===== src/rtl/trim_sweep_gen.sv =====
`default_nettype none
// ============================================================================
//  Module   : trim_sweep_gen
//  Purpose  : Serial trim-word driver with single-shot load or code sweep and
//             a settle + sample handshake per applied code.
//  Revision : 1.0
// ============================================================================
module trim_sweep_gen #(
    parameter int CODE_W       = 12,
    parameter int CLK_DIV      = 25,
    parameter bit MSB_FIRST    = 1'b1,
    parameter int CODE_FIRST   = 0,
    parameter int CODE_LAST    = 4095,
    parameter int CODE_STEP    = 1,
    parameter int SETTLE_TICKS = 3
) (
    input  logic              CLK50,
    input  logic              RST_N,
    input  logic              START,
    input  logic              MODE,
    input  logic [CODE_W-1:0] CODE_IN,
    input  logic              ABORT,
    input  logic              SAMPLE_ACK,
    output logic              SCLK,
    output logic              DOUT,
    output logic              LATCH,
    output logic [CODE_W-1:0] TRIMCODE,
    output logic              SAMPLE_REQ,
    output logic              BUSY,
    output logic              DONE
);

    localparam int c_PRE_W = $clog2(CLK_DIV);
    localparam int c_BIT_W = $clog2(CODE_W + 1);
    localparam int c_SET_W = (SETTLE_TICKS > 1) ? $clog2(SETTLE_TICKS) : 1;

    localparam logic [c_PRE_W-1:0] c_PRE_LAST = c_PRE_W'(CLK_DIV - 1);
    localparam logic [c_BIT_W-1:0] c_BITS     = c_BIT_W'(CODE_W);
    localparam logic [c_SET_W-1:0] c_SET_LAST = c_SET_W'(SETTLE_TICKS - 1);
    localparam logic [CODE_W-1:0]  c_FIRST    = CODE_W'(CODE_FIRST);
    localparam logic [CODE_W:0]    c_LAST     = (CODE_W + 1)'(CODE_LAST);
    localparam logic [CODE_W:0]    c_STEP     = (CODE_W + 1)'(CODE_STEP);

    typedef enum logic [2:0] {
        S_IDLE     = 3'd0,
        S_LOAD     = 3'd1,
        S_SHIFT    = 3'd2,
        S_LATCH    = 3'd3,
        S_SETTLE   = 3'd4,
        S_WAIT_ACK = 3'd5,
        S_DONE     = 3'd6
    } state_t;

    state_t              r_state;
    state_t              w_state_nxt;
    logic [c_PRE_W-1:0]  r_presc;
    logic                r_mode;
    logic [CODE_W-1:0]   r_code;
    logic [CODE_W-1:0]   r_shreg;
    logic [c_BIT_W-1:0]  r_bitcnt;
    logic                r_phase;
    logic [c_SET_W-1:0]  r_settle;
    logic                r_sclk;
    logic                r_dout;
    logic                r_latch;
    logic [CODE_W-1:0]   r_trim;
    logic                r_req;

    logic                w_tick;
    logic                w_frame_end;
    logic                w_settle_end;
    logic [CODE_W:0]     w_code_sum;
    logic                w_last_code;
    logic                w_out_bit;
    logic [CODE_W-1:0]   w_shreg_nxt;

    assign w_tick       = (r_presc == c_PRE_LAST);
    assign w_frame_end  = (r_bitcnt == c_BITS);
    assign w_settle_end = (r_settle == c_SET_LAST);
    // Extra bit keeps the end-of-sweep test honest when the next code would wrap
    assign w_code_sum   = {1'b0, r_code} + c_STEP;
    assign w_last_code  = r_mode || (w_code_sum > c_LAST);

    generate
        if (MSB_FIRST) begin : g_msb_first
            assign w_out_bit   = r_shreg[CODE_W-1];
            assign w_shreg_nxt = {r_shreg[CODE_W-2:0], 1'b0};
        end else begin : g_lsb_first
            assign w_out_bit   = r_shreg[0];
            assign w_shreg_nxt = {1'b0, r_shreg[CODE_W-1:1]};
        end
    endgenerate

    always_ff @(posedge CLK50 or negedge RST_N) begin
        if (!RST_N) begin
            r_state <= S_IDLE;
        end else begin
            r_state <= w_state_nxt;
        end
    end

    always_comb begin
        w_state_nxt = r_state;
        if (ABORT) begin
            w_state_nxt = S_IDLE;
        end else begin
            case (r_state)
                S_IDLE:     if (START) w_state_nxt = S_LOAD;
                S_LOAD:     w_state_nxt = S_SHIFT;
                S_SHIFT:    if (w_tick && !r_phase && w_frame_end) w_state_nxt = S_LATCH;
                S_LATCH:    if (w_tick) w_state_nxt = S_SETTLE;
                S_SETTLE:   if (w_tick && w_settle_end) w_state_nxt = S_WAIT_ACK;
                S_WAIT_ACK: if (SAMPLE_ACK) w_state_nxt = w_last_code ? S_DONE : S_LOAD;
                S_DONE:     w_state_nxt = S_IDLE;
                default:    w_state_nxt = S_IDLE;
            endcase
        end
    end

    always_ff @(posedge CLK50 or negedge RST_N) begin
        if (!RST_N) begin
            r_presc  <= '0;
            r_mode   <= 1'b0;
            r_code   <= '0;
            r_shreg  <= '0;
            r_bitcnt <= '0;
            r_phase  <= 1'b0;
            r_settle <= '0;
            r_sclk   <= 1'b0;
            r_dout   <= 1'b0;
            r_latch  <= 1'b0;
            r_trim   <= '0;
            r_req    <= 1'b0;
        end else begin
            r_presc <= (r_state == S_IDLE || w_tick) ? '0 : r_presc + 1'b1;
            if (ABORT) begin
                r_sclk  <= 1'b0;
                r_latch <= 1'b0;
                r_req   <= 1'b0;
            end else begin
                case (r_state)
                    S_IDLE: begin
                        if (START) begin
                            r_mode <= MODE;
                            r_code <= MODE ? CODE_IN : c_FIRST;
                        end
                    end
                    S_LOAD: begin
                        r_shreg  <= r_code;
                        r_bitcnt <= '0;
                        r_phase  <= 1'b0;
                    end
                    S_SHIFT: begin
                        if (w_tick) begin
                            if (r_phase) begin
                                r_sclk   <= 1'b1;
                                r_bitcnt <= r_bitcnt + 1'b1;
                                r_phase  <= 1'b0;
                            end else if (w_frame_end) begin
                                r_sclk  <= 1'b0;
                                r_latch <= 1'b1;
                                r_trim  <= r_code;
                            end else begin
                                r_sclk  <= 1'b0;
                                r_dout  <= w_out_bit;
                                r_shreg <= w_shreg_nxt;
                                r_phase <= 1'b1;
                            end
                        end
                    end
                    S_LATCH: begin
                        if (w_tick) begin
                            r_latch  <= 1'b0;
                            r_settle <= '0;
                        end
                    end
                    S_SETTLE: begin
                        if (w_tick) begin
                            if (w_settle_end) r_req <= 1'b1;
                            else              r_settle <= r_settle + 1'b1;
                        end
                    end
                    S_WAIT_ACK: begin
                        if (SAMPLE_ACK) begin
                            r_req <= 1'b0;
                            if (!w_last_code) r_code <= w_code_sum[CODE_W-1:0];
                        end
                    end
                    default: begin
                    end
                endcase
            end
        end
    end

    assign SCLK       = r_sclk;
    assign DOUT       = r_dout;
    assign LATCH      = r_latch;
    assign TRIMCODE   = r_trim;
    assign SAMPLE_REQ = r_req;
    assign BUSY       = (r_state != S_IDLE);
    assign DONE       = (r_state == S_DONE);

endmodule
`default_nettype wire


===== config.mk =====
export PLATFORM = asap7
export DESIGN_NAME = trim_sweep_gen
export DESIGN_NICKNAME = d
export VERILOG_FILES = /design/src/rtl/trim_sweep_gen.sv
export SDC_FILE = /design/constraint.sdc
export NUM_CORES = 1
export LEC_CHECK = 0
export BUFFER_PORTS_ARGS = -buffer_cell BUFx4_ASAP7_75t_R
export CAP_MARGIN = 25
export CORE_MARGIN = 1.5
export CORE_UTILIZATION = 50
export CORNER = TC
export DETAILED_ROUTE_END_ITERATION = 10
export PLACE_DENSITY = 0.74
export SLEW_MARGIN = 20
export SYNTH_ARGS = -nofsm -noshare
export SYNTH_HDL_FRONTEND = slang
export SYNTH_SLANG_ARGS = --single-unit
export TNS_END_PERCENT = 20

===== constraint.sdc =====
# times in ps, capacitances in fF
create_clock -name CLK50 -period 315 [get_ports CLK50]
set_input_delay 0 -clock CLK50 [delete_from_list [all_inputs] [get_ports CLK50]]
set_output_delay 0 -clock CLK50 [all_outputs]
set_load 0.5 [all_outputs]

* After elaboration in Yosys (flattened, before gate mapping) *
Index checks and enable logic that the tools add are counted.

cells by class
  $add $sub $neg = 4
  $lt $le $gt $ge = 1
  equal/unequal tests = 29
  multiplexer cells = 44
  bitwise logic cells = 3
  reductions and logical operators = 27

operators with widths
  kind                   number
  $mux 12                7
  $pmux 12 s2            2
  $reduce_and 5->1       7
  $ne 3x3->1 const B     10
  $mux 3                 7
  $ne 2x2->1 const B     10
  $pmux 3 s6             1
  $mux 1                 16
  $add 12x1->13 const B  1
  $gt 13x12->1 const B   1
  $reduce_bool 2->1      5
  $eq 3x3->1 const B     3
  $reduce_bool 3->1      3
  $mux 4                 2
  $pmux 4 s2             1
  $reduce_and 4->1       2
  $eq 3x2->1 const B     2
  $mux 2                 3
  $pmux 1 s2             3
  $reduce_and 3->1       2
  $add 5x1->5 const B    1
  $eq 5x5->1 const B     1
  $mux 5                 1
  $add 4x1->4 const B    1
  other kinds (11)       16

word-level totals
  register bits = 56
  input bits = 18
  output and inout port bits = 18
  logic and storage cells = 121

* Logic depth before layout (Yosys ltp) *
Gate-level depths: netlist of the first run.

  depth after elaboration = 7
  mapped depth = 9
  mapped depth without buffers = 6

* Least setup slack after synthesis of the first run *
OpenSTA, ideal clock, no wires.

  path type = register to register
  start = reg r_code[0]
  end = reg r_code[5]
  setup time = 27.1 ps
  data arrival time = 305.7 ps
  required time = 287.9 ps
  setup slack = -17.7 ps
  cell stages (with the launch flop) = 9
  path through = DFFASRHQNx1 > BUFx6f > OR5x1 > OR5x1 > OR2x2 > AO21x1 > BUFx6f > OA21x2 > OAI22x1

between the ends
  cells in the longest elaborated chain, start to end = 5
  elaborated cells on any way between the ends = 8

ends and longest elaborated chain
  what                               line  text
  start, declared                    58    logic [CODE_W-1:0] r_code;
  start signal, assigned             145   r_code <= MODE ? CODE_IN : c_FIRST;
  start signal, assigned             186   if (!w_last_code) r_code <= w_code_sum[CODE_W-1:0];
  $add 12x1->13 *                    81    assign w_code_sum = {1'b0, r_code} + c_STEP;
  $gt 13x12->1                       82    assign w_last_code = r_mode || (w_code_sum > c_LAST);
  $logic_or 1x1->1                   82
  $ne 2x2->1 (no source line)        -
  $reduce_and 5->1 (no source line)  -

Every way passes the cells marked *; elsewhere a longest branch is shown, timed or not. The select of a mux whose other input is x is not followed.
A chain may end at the register's enable or synchronous reset.

* Worst setup path after layout of the first run *
  start = reg r_code[1]
  end = reg r_state[1]

between the ends
  cells in the longest elaborated chain, start to end = 7

ends and longest elaborated chain
  what                  line  text
  $add 12x1->13         81
  $gt 13x12->1          82
  $logic_or 1x1->1      82
  $mux 3 (2 in a row)   113   S_WAIT_ACK: if (SAMPLE_ACK) w_state_nxt = w_last_code ? S_DONE : S_LOAD;
  $pmux 3 s6            107   case (r_state)
  $mux 3                104   if (ABORT) begin
  end signal, assigned  98    r_state <= w_state_nxt;
  end, declared         54    state_t r_state;

Every way passes these cells. The select of a mux whose other input is x is not followed.

==> results_dict.tcl, run 1 <==
set metrics [dict create \
    cp-end-kind "register" \
    die_w_um 12.7 \
    synth_area_um2 47.1 \
    wl_um 942 \
    drt_iter0_drc 53 \
    setup_viol 1 \
    required_ps 360 \
    placed_cells 513 \
    pwr-share-seq_pct 36.9 \
    drt_pass1_iterations 4 \
    drive_gt1_share_pct 38.3 \
    ctsLongestPathBuffers 2 \
    reg2reg_from "r_code[1]$_DFFE_PN0P_" \
    cts_tree "built" \
    cts_sinks 56 \
    worst-setup-path-type "register to register" \
    synthCells 341 \
    yosysWarnings 1 \
    synth-seq-cells 56 \
    status "complete, but fails checks" \
    stdcell_count 558 \
    peakVddDrop_mv 4.17 \
    num_rows 35 \
    floorplan.initialDensity_pct 51.6 \
    pre_cts_slack_ps 8.74 \
    clk_latency_ps 61 \
    p_comb_share_pct 51.1 \
    max_cap_violations 0 \
    htreeDepth 2 \
    r2r_setup_slack_ps -3 \
    start_kind "register" \
    p_sw_share_pct 40.2 \
    ys_seq_area_share_pct 45.1 \
    cellLeakagePower_nw 48.7 \
    post-route-drc-count 0 \
    grt_overflow 0 \
    stdcell_area_um2 60.2 \
    diodes 0 \
    timing.hold.ws_ps 1.70 \
    regArea_um2 21.2 \
    rsz0062_at_grt "true" \
    place_area_um2 56.3 \
    period_minus_slack_ps 318 \
    p_int_mw 0.465 \
    reg2reg_to "r_state[1]$_DFFE_PN0P_" \
    hold_class "primary input to async pin" \
    viasPerCell 6.51 \
    layout.nets 505 \
    dp_hpwl_um 677 \
    cp_data_arrival_time_ps 363 \
    worst_pin_slew_ps 78.4 \
    wl_per_cell_um 1.69 \
    fillers 478 \
    p_sw_mw 0.312 \
    clk_pin_slew_ps 53 \
    finalCritPeriodShare_pct 101 \
    syn_avg_cell_area_um2 0.138 \
    relSlewSlack_pct 75.5 \
    report.final.slew_viol_count 0 \
    routed-via-count 3631 \
    cellPowerDensity_nw_per_um2 12900 \
    multi_input_area_um2 22.0 \
    io_pins 36 \
    layout_setup_ws_ps -2.65 \
    grt_pass1_wl_mm 1.55 \
    die-area_um2 161 \
    antenna_left 0 \
    grt_usage_pct 7.07 \
    r2r_cells 7 \
    violations "negative setup slack" \
    clkPwrFrac_pct 12.1 \
    die_y_um 12.7 \
    grt_pass1_vias 3342 \
    fmax_mhz 3150 \
    gp_congestion 0.523 \
    final-hold-violation-count 0 \
    skew_ps 7.44 \
    coreArea_um2 91.3 \
    crit_fanout 3 \
    ys_types 33 \
    power_mw 0.776 \
    areaGrowthSynthToFinish_pct 27.8 \
    io_buffers 35 \
    cts_root_buffer "BUFx2" \
    cts_buffers 5 \
    grt_max_degree 57 \
]
## worst max-delay path by stage
stage	start	end	slack [ps]	depth (start not counted)
5_1_grt	r_code[1]$_DFFE_PN0P_	r_state[1]$_DFFE_PN0P_	-8	7
3_5_place_dp	r_code[1]$_DFFE_PN0P_	r_code[11]$_DFFE_PN0P_	9	6
2_1_floorplan	r_code[1]$_DFFE_PN0P_	r_code[5]$_DFFE_PN0P_	-15	7
4_1_cts	r_code[1]$_DFFE_PN0P_	r_state[1]$_DFFE_PN0P_	0.3	7
3_3_place_gp	r_code[1]$_DFFE_PN0P_	r_code[11]$_DFFE_PN0P_	13	6
6_report	r_code[1]$_DFFE_PN0P_	r_state[1]$_DFFE_PN0P_	-3	7
## logic make-up after synthesis
kind of cell,Yosys count,synth area share (%)
AOI/OAI and AO/OA,103,24.5
xor gates and xnor gates,4,1.36
buffers and inverters,71,8.36
DFF,56,45.1
other,1,0.0929
and+or+nand+nor,106,20.7
## layout by cell type, fill, tap and decap left out
| master | instances |
|---|---|
| NOR2x1 | 9 |
| OR4x2 | 1 |
| BUFx16f | 1 |
| OR5x1 | 2 |
| TIEHIx1 | 56 |
| AND3x1 | 12 |
| AND5x1 | 5 |
| BUFx2 | 38 |
| AOI21x1 | 9 |
| OR2x2 | 8 |
| BUFx6f | 2 |
| AO32x1 | 9 |
| OA21x2 | 27 |
| AO31x2 | 2 |
| OAI22x1 | 4 |
| INVx5 | 2 |
| AO21x1 | 28 |
| OR4x1 | 3 |
| OAI21x1 | 5 |
| AOI22x1 | 2 |
| AO21x2 | 2 |
| AO22x2 | 2 |
| AO211x2 | 2 |
| INVx3 | 1 |
| BUFx3 | 32 |
| BUFx12 | 1 |
| AND4x1 | 9 |
| NAND3x1 | 1 |
| XOR2x2 | 1 |
| XNOR2x2 | 3 |
| AO221x1 | 1 |
| OA211x2 | 9 |
| AND2x2 | 17 |
| NAND2x2 | 1 |
| OR3x1 | 12 |
| BUFx4 | 35 |
| NAND2x1 | 26 |
| AO22x1 | 1 |
| DFFASRHQNx1 | 56 |
| INVx1 | 51 |
## layer usage
layer  share of wire, %  GRT usage [%]  wire, um  up-vias
M5                  1.9           1.37        18        0
M2                   37           16.8       349     1992
M7                    0              0         0        -
M6                    0              0         0        0
M3                   51           14.6       480      206
M4                  9.9           1.60        93       30
M1                    -              -         -     1403
## worst max-delay path, stage by stage (launching register included)
cell         delay, ps
DFFASRHQNx1         71
OR5x1               54
OR5x1               52
OR2x2               31
BUFx3               24
NAND2x2             12
OA211x2             30
AO211x2             27
## cell usage after synthesis
cell | instances | area [um^2]
AO22x1 | 1 | 0.131
AO31x2 | 2 | 0.467
BUFx6f | 3 | 0.437
OAI21x1 | 5 | 0.583
AO221x1 | 1 | 0.146
AND5x1 | 5 | 0.583
AND4x1 | 9 | 0.919
OR2x2 | 8 | 0.700
OA21x2 | 27 | 2.76
AO211x2 | 2 | 0.467
INVx1 | 51 | 2.23
OR3x1 | 12 | 1.05
AO21x1 | 28 | 2.45
BUFx2 | 15 | 1.09
BUFx3 | 2 | 0.175
OA211x2 | 9 | 1.05
OR4x1 | 4 | 0.408
AOI21x1 | 9 | 1.05
AO32x1 | 9 | 1.05
NOR2x1 | 9 | 0.787
TIEHIx1 | 1 | 0.0437
AO21x2 | 2 | 0.204
AO22x2 | 2 | 0.292
XNOR2x2 | 3 | 0.481
OAI22x1 | 4 | 0.583
AOI22x1 | 2 | 0.292
XOR2x2 | 1 | 0.160
NAND3x1 | 1 | 0.160
DFFASRHQNx1 | 56 | 21.2
OR5x1 | 2 | 0.233
NAND2x1 | 27 | 2.36
AND2x2 | 17 | 1.49
AND3x1 | 12 | 1.05
## power groups by stage
| stage | Combinational [mW] | Sequential, mW | Clock (mW) |
|---|---|---|---|
| floorplan | 0.282 | 0.303 | 0 |
| global placement | 0.374 | 0.293 | 0 |
| detailed placement | 0.378 | 0.294 | 0 |
| CTS | 0.387 | 0.287 | 0.0947 |
| global route | 0.416 | 0.290 | 0.101 |
| finish | 0.396 | 0.286 | 0.0936 |
## through the flow
stage | TNS, ps | util (%)
2_1_floorplan | -61.3 | -
3_3_place_gp | 0 | 61.7
3_5_place_dp | 0 | 61.7
4_1_cts | 0 | 64.9
5_1_grt | -38.4 | 65.9
6_report | -2.65 | 65.9
## state kept, by name, indices dropped and copies added (netlist names)
signal      flops
DOUT            1
LATCH           1
SAMPLE_REQ      1
SCLK            1
TRIMCODE       12
r_bitcnt        4
r_code         12
r_mode          1
r_phase         1
r_presc         5
r_settle        2
r_shreg        12
r_state         3
## cell type report
class                   count  share of cell area, %
multi-input cells         213                   36.5
flip-flops and latches     56                   35.3
repair buffers            104                   16.0
tie cells                  56                   4.07
inverters                  51                   3.71
well taps                  70                   3.39
clock buffers               5                  0.606
clock inverters             3                  0.460
## repair_timing
item / 4_1_cts / 5_1_grt
hold endpoints to repair: 73 / 12
hold buffers: 31 / 2
setup buffers: 0 / 2
gates resized for setup: 0 / 2
endpoints found under the setup margin: 0 / 14
No activity file was read; power rests on OpenSTA's default activity.
==> run 2, diff against run 1 <==
--- a/config.mk
+++ b/config.mk
@@ -16,4 +16,4 @@
 export SYNTH_ARGS = -nofsm -noshare
 export SYNTH_HDL_FRONTEND = slang
 export SYNTH_SLANG_ARGS = --single-unit
-export TNS_END_PERCENT = 20
+export TNS_END_PERCENT = 1
==> results_dict.tcl, run 2 (synthesis results as in run 1) <==
set metrics [dict create \
    setup_viol 1 \
    gp_congestion 0.523 \
    period_minus_slack_ps 318 \
    crit_fanout 3 \
    required_ps 360 \
    fillers 478 \
    wl_m2_um 353 \
    num_rows 35 \
    cp_data_arrival_time_ps 363 \
    post-route-util_pct 65.7 \
    io_pins 36 \
    pre_cts_slack_ps 8.74 \
    die-area_um2 161 \
    max_cap_violations 0 \
    status "complete, but fails checks" \
    grt_max_degree 57 \
    m4_length_um 86 \
    antenna_left 0 \
    coreArea_um2 91.3 \
    worst-setup-path-type "register to register" \
    fmax_mhz 3150 \
    grt_usage_pct 7.07 \
    regArea_um2 21.2 \
    io_buffers 35 \
    skew_ps 8.16 \
    die_w_um 12.7 \
    cts_sinks 56 \
    final-hold-violation-count 0 \
    violations "negative setup slack" \
    cellPowerDensity_nw_per_um2 12900 \
    wl_per_cell_um 1.68 \
    diodes 0 \
    viasPerCell 6.45 \
    report.final.slew_viol_count 0 \
    mostFrequentLayoutCells "56 x DFFASRHQNx1, 56 x TIEHIx1, 51 x INVx1" \
    power_mw 0.773 \
    cts_tree "built" \
    worst_pin_slew_ps 78.1 \
    rsz0062_at_grt "true" \
    grt_pass1_wl_mm 1.55 \
    floorplan.initialDensity_pct 51.6 \
    ctsLongestPathBuffers 2 \
    hold_class "primary input to async pin" \
    peakVddDrop_mv 4.17 \
    cellLeakagePower_nw 48.5 \
    cts_setup_buffers 0 \
    cts_root_buffer "BUFx2" \
    dr_wl_m3_um 476 \
    finalCritPeriodShare_pct 101 \
    cts_buffers 5 \
    grt_pass1_vias 3342 \
    cp-end-kind "register" \
    clk_pin_slew_ps 54 \
    drive_gt1_share_pct 38.3 \
    layout_setup_ws_ps -2.76 \
    multi_input_area_um2 22.0 \
    grt_overflow 0 \
    layout.nets 503 \
    routed-via-count 3586 \
    post-route-drc-count 0 \
    clk_latency_ps 62 \
    relSlewSlack_pct 75.6 \
    htreeDepth 2 \
    dp_hpwl_um 677 \
    start_kind "register" \
    die_y_um 12.7 \
    drt_iter0_drc 79 \
    wl_um 935 \
    areaGrowthSynthToFinish_pct 27.4 \
    drt_pass1_iterations 4 \
]
run 2: changes by cell type in the layout (fill, tap and decap cells not counted):
cell	delta
BUFx3	-2
OR3x1	-1
OR3x2	+1
run 2: power by group:
group	internal, mW	switching (mW)	total (mW)	leakage (nW)
logic	0.195	0.196	0.391	38.9
registers	0.244	0.0437	0.288	8.91
clock network	0.0223	0.0716	0.0939	0.674
total	0.462	0.311	0.773	48.5
run 2: what timing repair did:
action                     CTS  global route
setup endpoints to repair    0            14
hold buffers                31             2
resized for setup            0             3
hold endpoints to repair    73            12
run 2: critical path, cell delays in order, from the launching register on:
cell         delay (ps)
DFFASRHQNx1          71
OR5x1                54
OR5x1                51
OR2x2                31
BUFx3                24
NAND2x2              12
OA211x2              30
AO211x2              26
run 2: path summary, 6_finish.rpt:
kind                       depth (start not counted)  slack, ps                      to                   from
max                                                7         -3  r_state[1]$_DFFE_PN0P_  r_code[1]$_DFFE_PN0P_
min                                                5          1   r_code[8]$_DFFE_PN0P_                  RST_N
max reg2reg                                        7         -3  r_state[1]$_DFFE_PN0P_  r_code[1]$_DFFE_PN0P_
min reg2reg                                        1         55        DOUT$_DFFE_PN0P_       DOUT$_DFFE_PN0P_
max in group asynchronous                          6        236  r_state[1]$_DFFE_PN0P_                  RST_N
min in group CLK50                                 6          5  r_code[11]$_DFFE_PN0P_            CODE_IN[11]
run 2: metal layers:
layer / vias to the layer above / global-route usage, % / share of wire, %
M7: - / 0 / 0
M6: 0 / 0 / 0
M5: 0 / 1.37 / 2.0
M4: 30 / 1.60 / 9.2
M3: 192 / 14.6 / 51
M2: 1965 / 16.8 / 38
M1: 1399 / - / -
run 2: cell type report:
type,count,share of cell area [%]
clock inverters,3,0.462
clock buffers,5,0.607
repair buffers,102,15.7
well taps,70,3.40
tie cells,56,4.08
multi-input cells,213,36.6
flip-flops and latches,56,35.4
inverters,51,3.72
run 2: through the flow:
step	cell area (um^2)	hold slack (ps)	TNS, ps	instances
3_5_place_dp	56.3	31.1	0	513
2_1_floorplan	49.5	-21.2	-61.3	396
6_report	60.0	0.996	-2.76	556
4_1_cts	59.2	4.06	0	552
5_1_grt	60.0	0.442	-38.4	556
3_3_place_gp	56.3	30.9	0	513
==> run 3, diff against run 2 <==
--- a/config.mk
+++ b/config.mk
@@ -12,6 +12,7 @@
 export CORNER = TC
 export DETAILED_ROUTE_END_ITERATION = 10
 export PLACE_DENSITY = 0.74
+export SKIP_LAST_GASP = 1
 export SLEW_MARGIN = 20
 export SYNTH_ARGS = -nofsm -noshare
 export SYNTH_HDL_FRONTEND = slang
==> results_dict.tcl, run 3 (synthesis results as in run 1) <==
set metrics [dict create \
    worstPathCellList "OR5x1, OR5x1, OR2x2, BUFx3, NAND2x1, OA211x2, AO211x2" \
    max_cap_violations 0 \
    worst-setup-path-type "register to register" \
    dp_hpwl_um 677 \
    fillers 479 \
    routed-via-count 3608 \
    status "complete, but fails checks" \
    p_sw_share_pct 40.2 \
    pwr-share-seq_pct 37.3 \
    crit_top_cell "OR5x1" \
    p_comb_share_pct 50.6 \
    io_buffers 35 \
    io_pins 36 \
    cts_buffers 5 \
    htreeDepth 2 \
    diodes 0 \
    layout.nets 503 \
    grt_max_degree 57 \
    peakVddDrop_mv 4.17 \
    p_sw_mw 0.310 \
    cp-end-kind "register" \
    layout_setup_ws_ps -4.88 \
    ctsLongestPathBuffers 2 \
    ctsResizeCount 0 \
    die_w_um 12.7 \
    slowest_delay_ps 71 \
    cts_setup_buffers 0 \
    wl_per_cell_um 1.69 \
    gp_congestion 0.523 \
    mostFrequentLayoutCells "56 x DFFASRHQNx1, 56 x TIEHIx1, 51 x INVx1" \
    cts_root_buffer "BUFx2" \
    clk_latency_ps 62 \
    die-area_um2 161 \
    worst_pin_slew_ps 78.1 \
    drt_pass1_iterations 3 \
    finalCritPeriodShare_pct 102 \
    required_ps 360 \
    floorplan.initialDensity_pct 51.6 \
    setup_viol 2 \
    drive_gt1_share_pct 37.7 \
    period_minus_slack_ps 320 \
    skew_ps 8.06 \
    clkPwrFrac_pct 12.2 \
    hold_class "primary input to async pin" \
    fmax_mhz 3130 \
    grt_overflow 0 \
    relSlewSlack_pct 75.6 \
    start_kind "register" \
    report.final.slew_viol_count 0 \
    cellLeakagePower_nw 48.3 \
    cpMaxStageDelayCell "DFFASRHQNx1" \
    violations "negative setup slack" \
    num_rows 35 \
    antenna_left 0 \
    coreArea_um2 91.3 \
    cp_data_arrival_time_ps 365 \
    rsz0062_at_grt "true" \
    clk_pin_slew_ps 54 \
    post-route-drc-count 0 \
    wl_um 937 \
    cts_tree "built" \
    drt_iter0_drc 70 \
    crit_fanout 3 \
    viasPerCell 6.49 \
    post-route-util_pct 65.6 \
    areaGrowthSynthToFinish_pct 27.2 \
    grt_pass1_vias 3342 \
    grt_pass1_wl_mm 1.55 \
    tns_ps -5.37 \
    grt_usage_pct 7.07 \
    final-hold-violation-count 0 \
    p_int_mw 0.461 \
    cellPowerDensity_nw_per_um2 12900 \
    die_y_um 12.7 \
    cts_sinks 56 \
]
==> run 3: cell count changes in the layout (fill, tap and decap cells not counted) <==
cell,delta
NAND2x1,+1
NAND2x2,-1
OR3x1,+1
OR3x2,-1
OR4x1,+1
OR4x2,-1
==> run 3: layer usage <==
metal  GRT usage (%)  wire (um)  up-vias
M2              16.8        352     1990
M1                 -          -     1399
M7                 0          0        -
M3              14.6        475      189
M4              1.60         88       30
M5              1.37         19        0
M6                 0          0        0
==> run 3: area by class of cell <==
class	instances	area [um^2]	share of cell area, %
clock inverters	3	0.277	0.462
flip-flops and latches	56	21.2	35.4
clock buffers	5	0.365	0.608
repair buffers	102	9.45	15.8
well taps	70	2.04	3.41
inverters	51	2.23	3.72
tie cells	56	2.45	4.09
multi-input cells	213	21.9	36.5
==> run 3: what timing repair did <==
action / in CTS / in global routing
setup endpoints to repair: 0 / 14
hold endpoints to repair: 73 / 12
hold buffers: 31 / 2
==> run 3: critical path: cells and delay by family, from the launching register on <==
kind | cells | cell delay [ps]
compound gates | 2 | 57
buf+inv | 1 | 23
flops | 1 | 71
simple gates | 4 | 150
==> run 3: final timing paths <==
path | start | to | slack (ps) | depth (start not counted)
worst max register to register | r_code[1]$_DFFE_PN0P_ | r_state[1]$_DFFE_PN0P_ | -5 | 7
min in group CLK50 | CODE_IN[11] | r_code[11]$_DFFE_PN0P_ | 5 | 6
worst min register to register | DOUT$_DFFE_PN0P_ | DOUT$_DFFE_PN0P_ | 55 | 1
worst min-delay path | RST_N | r_code[7]$_DFFE_PN0P_ | 1 | 5
worst max-delay path | r_code[1]$_DFFE_PN0P_ | r_state[1]$_DFFE_PN0P_ | -5 | 7
max in group asynchronous | RST_N | r_state[1]$_DFFE_PN0P_ | 236 | 6
==> run 3: power by group through the flow <==
stage	logic [mW]	registers, mW	clock network [mW]
after floorplan	0.282	0.303	0
after global placement	0.374	0.293	0
after detailed placement	0.378	0.294	0
after CTS	0.387	0.287	0.0947
after global routing	0.409	0.292	0.101
final	0.390	0.288	0.0938
==> run 3: metrics by stage <==
step                worst slack (ps)  hold slack, ps  area [um^2]  power, mW  instances
finish                         -4.88            1.34         59.9      0.771        556
global route                   -11.1           0.442         59.9      0.801        556
CTS                            0.288            4.06         59.2      0.769        552
detailed placement              8.74            31.1         56.3      0.672        513
global placement                13.2            30.9         56.3      0.666        513
floorplan                      -15.1           -21.2         49.5      0.585        396
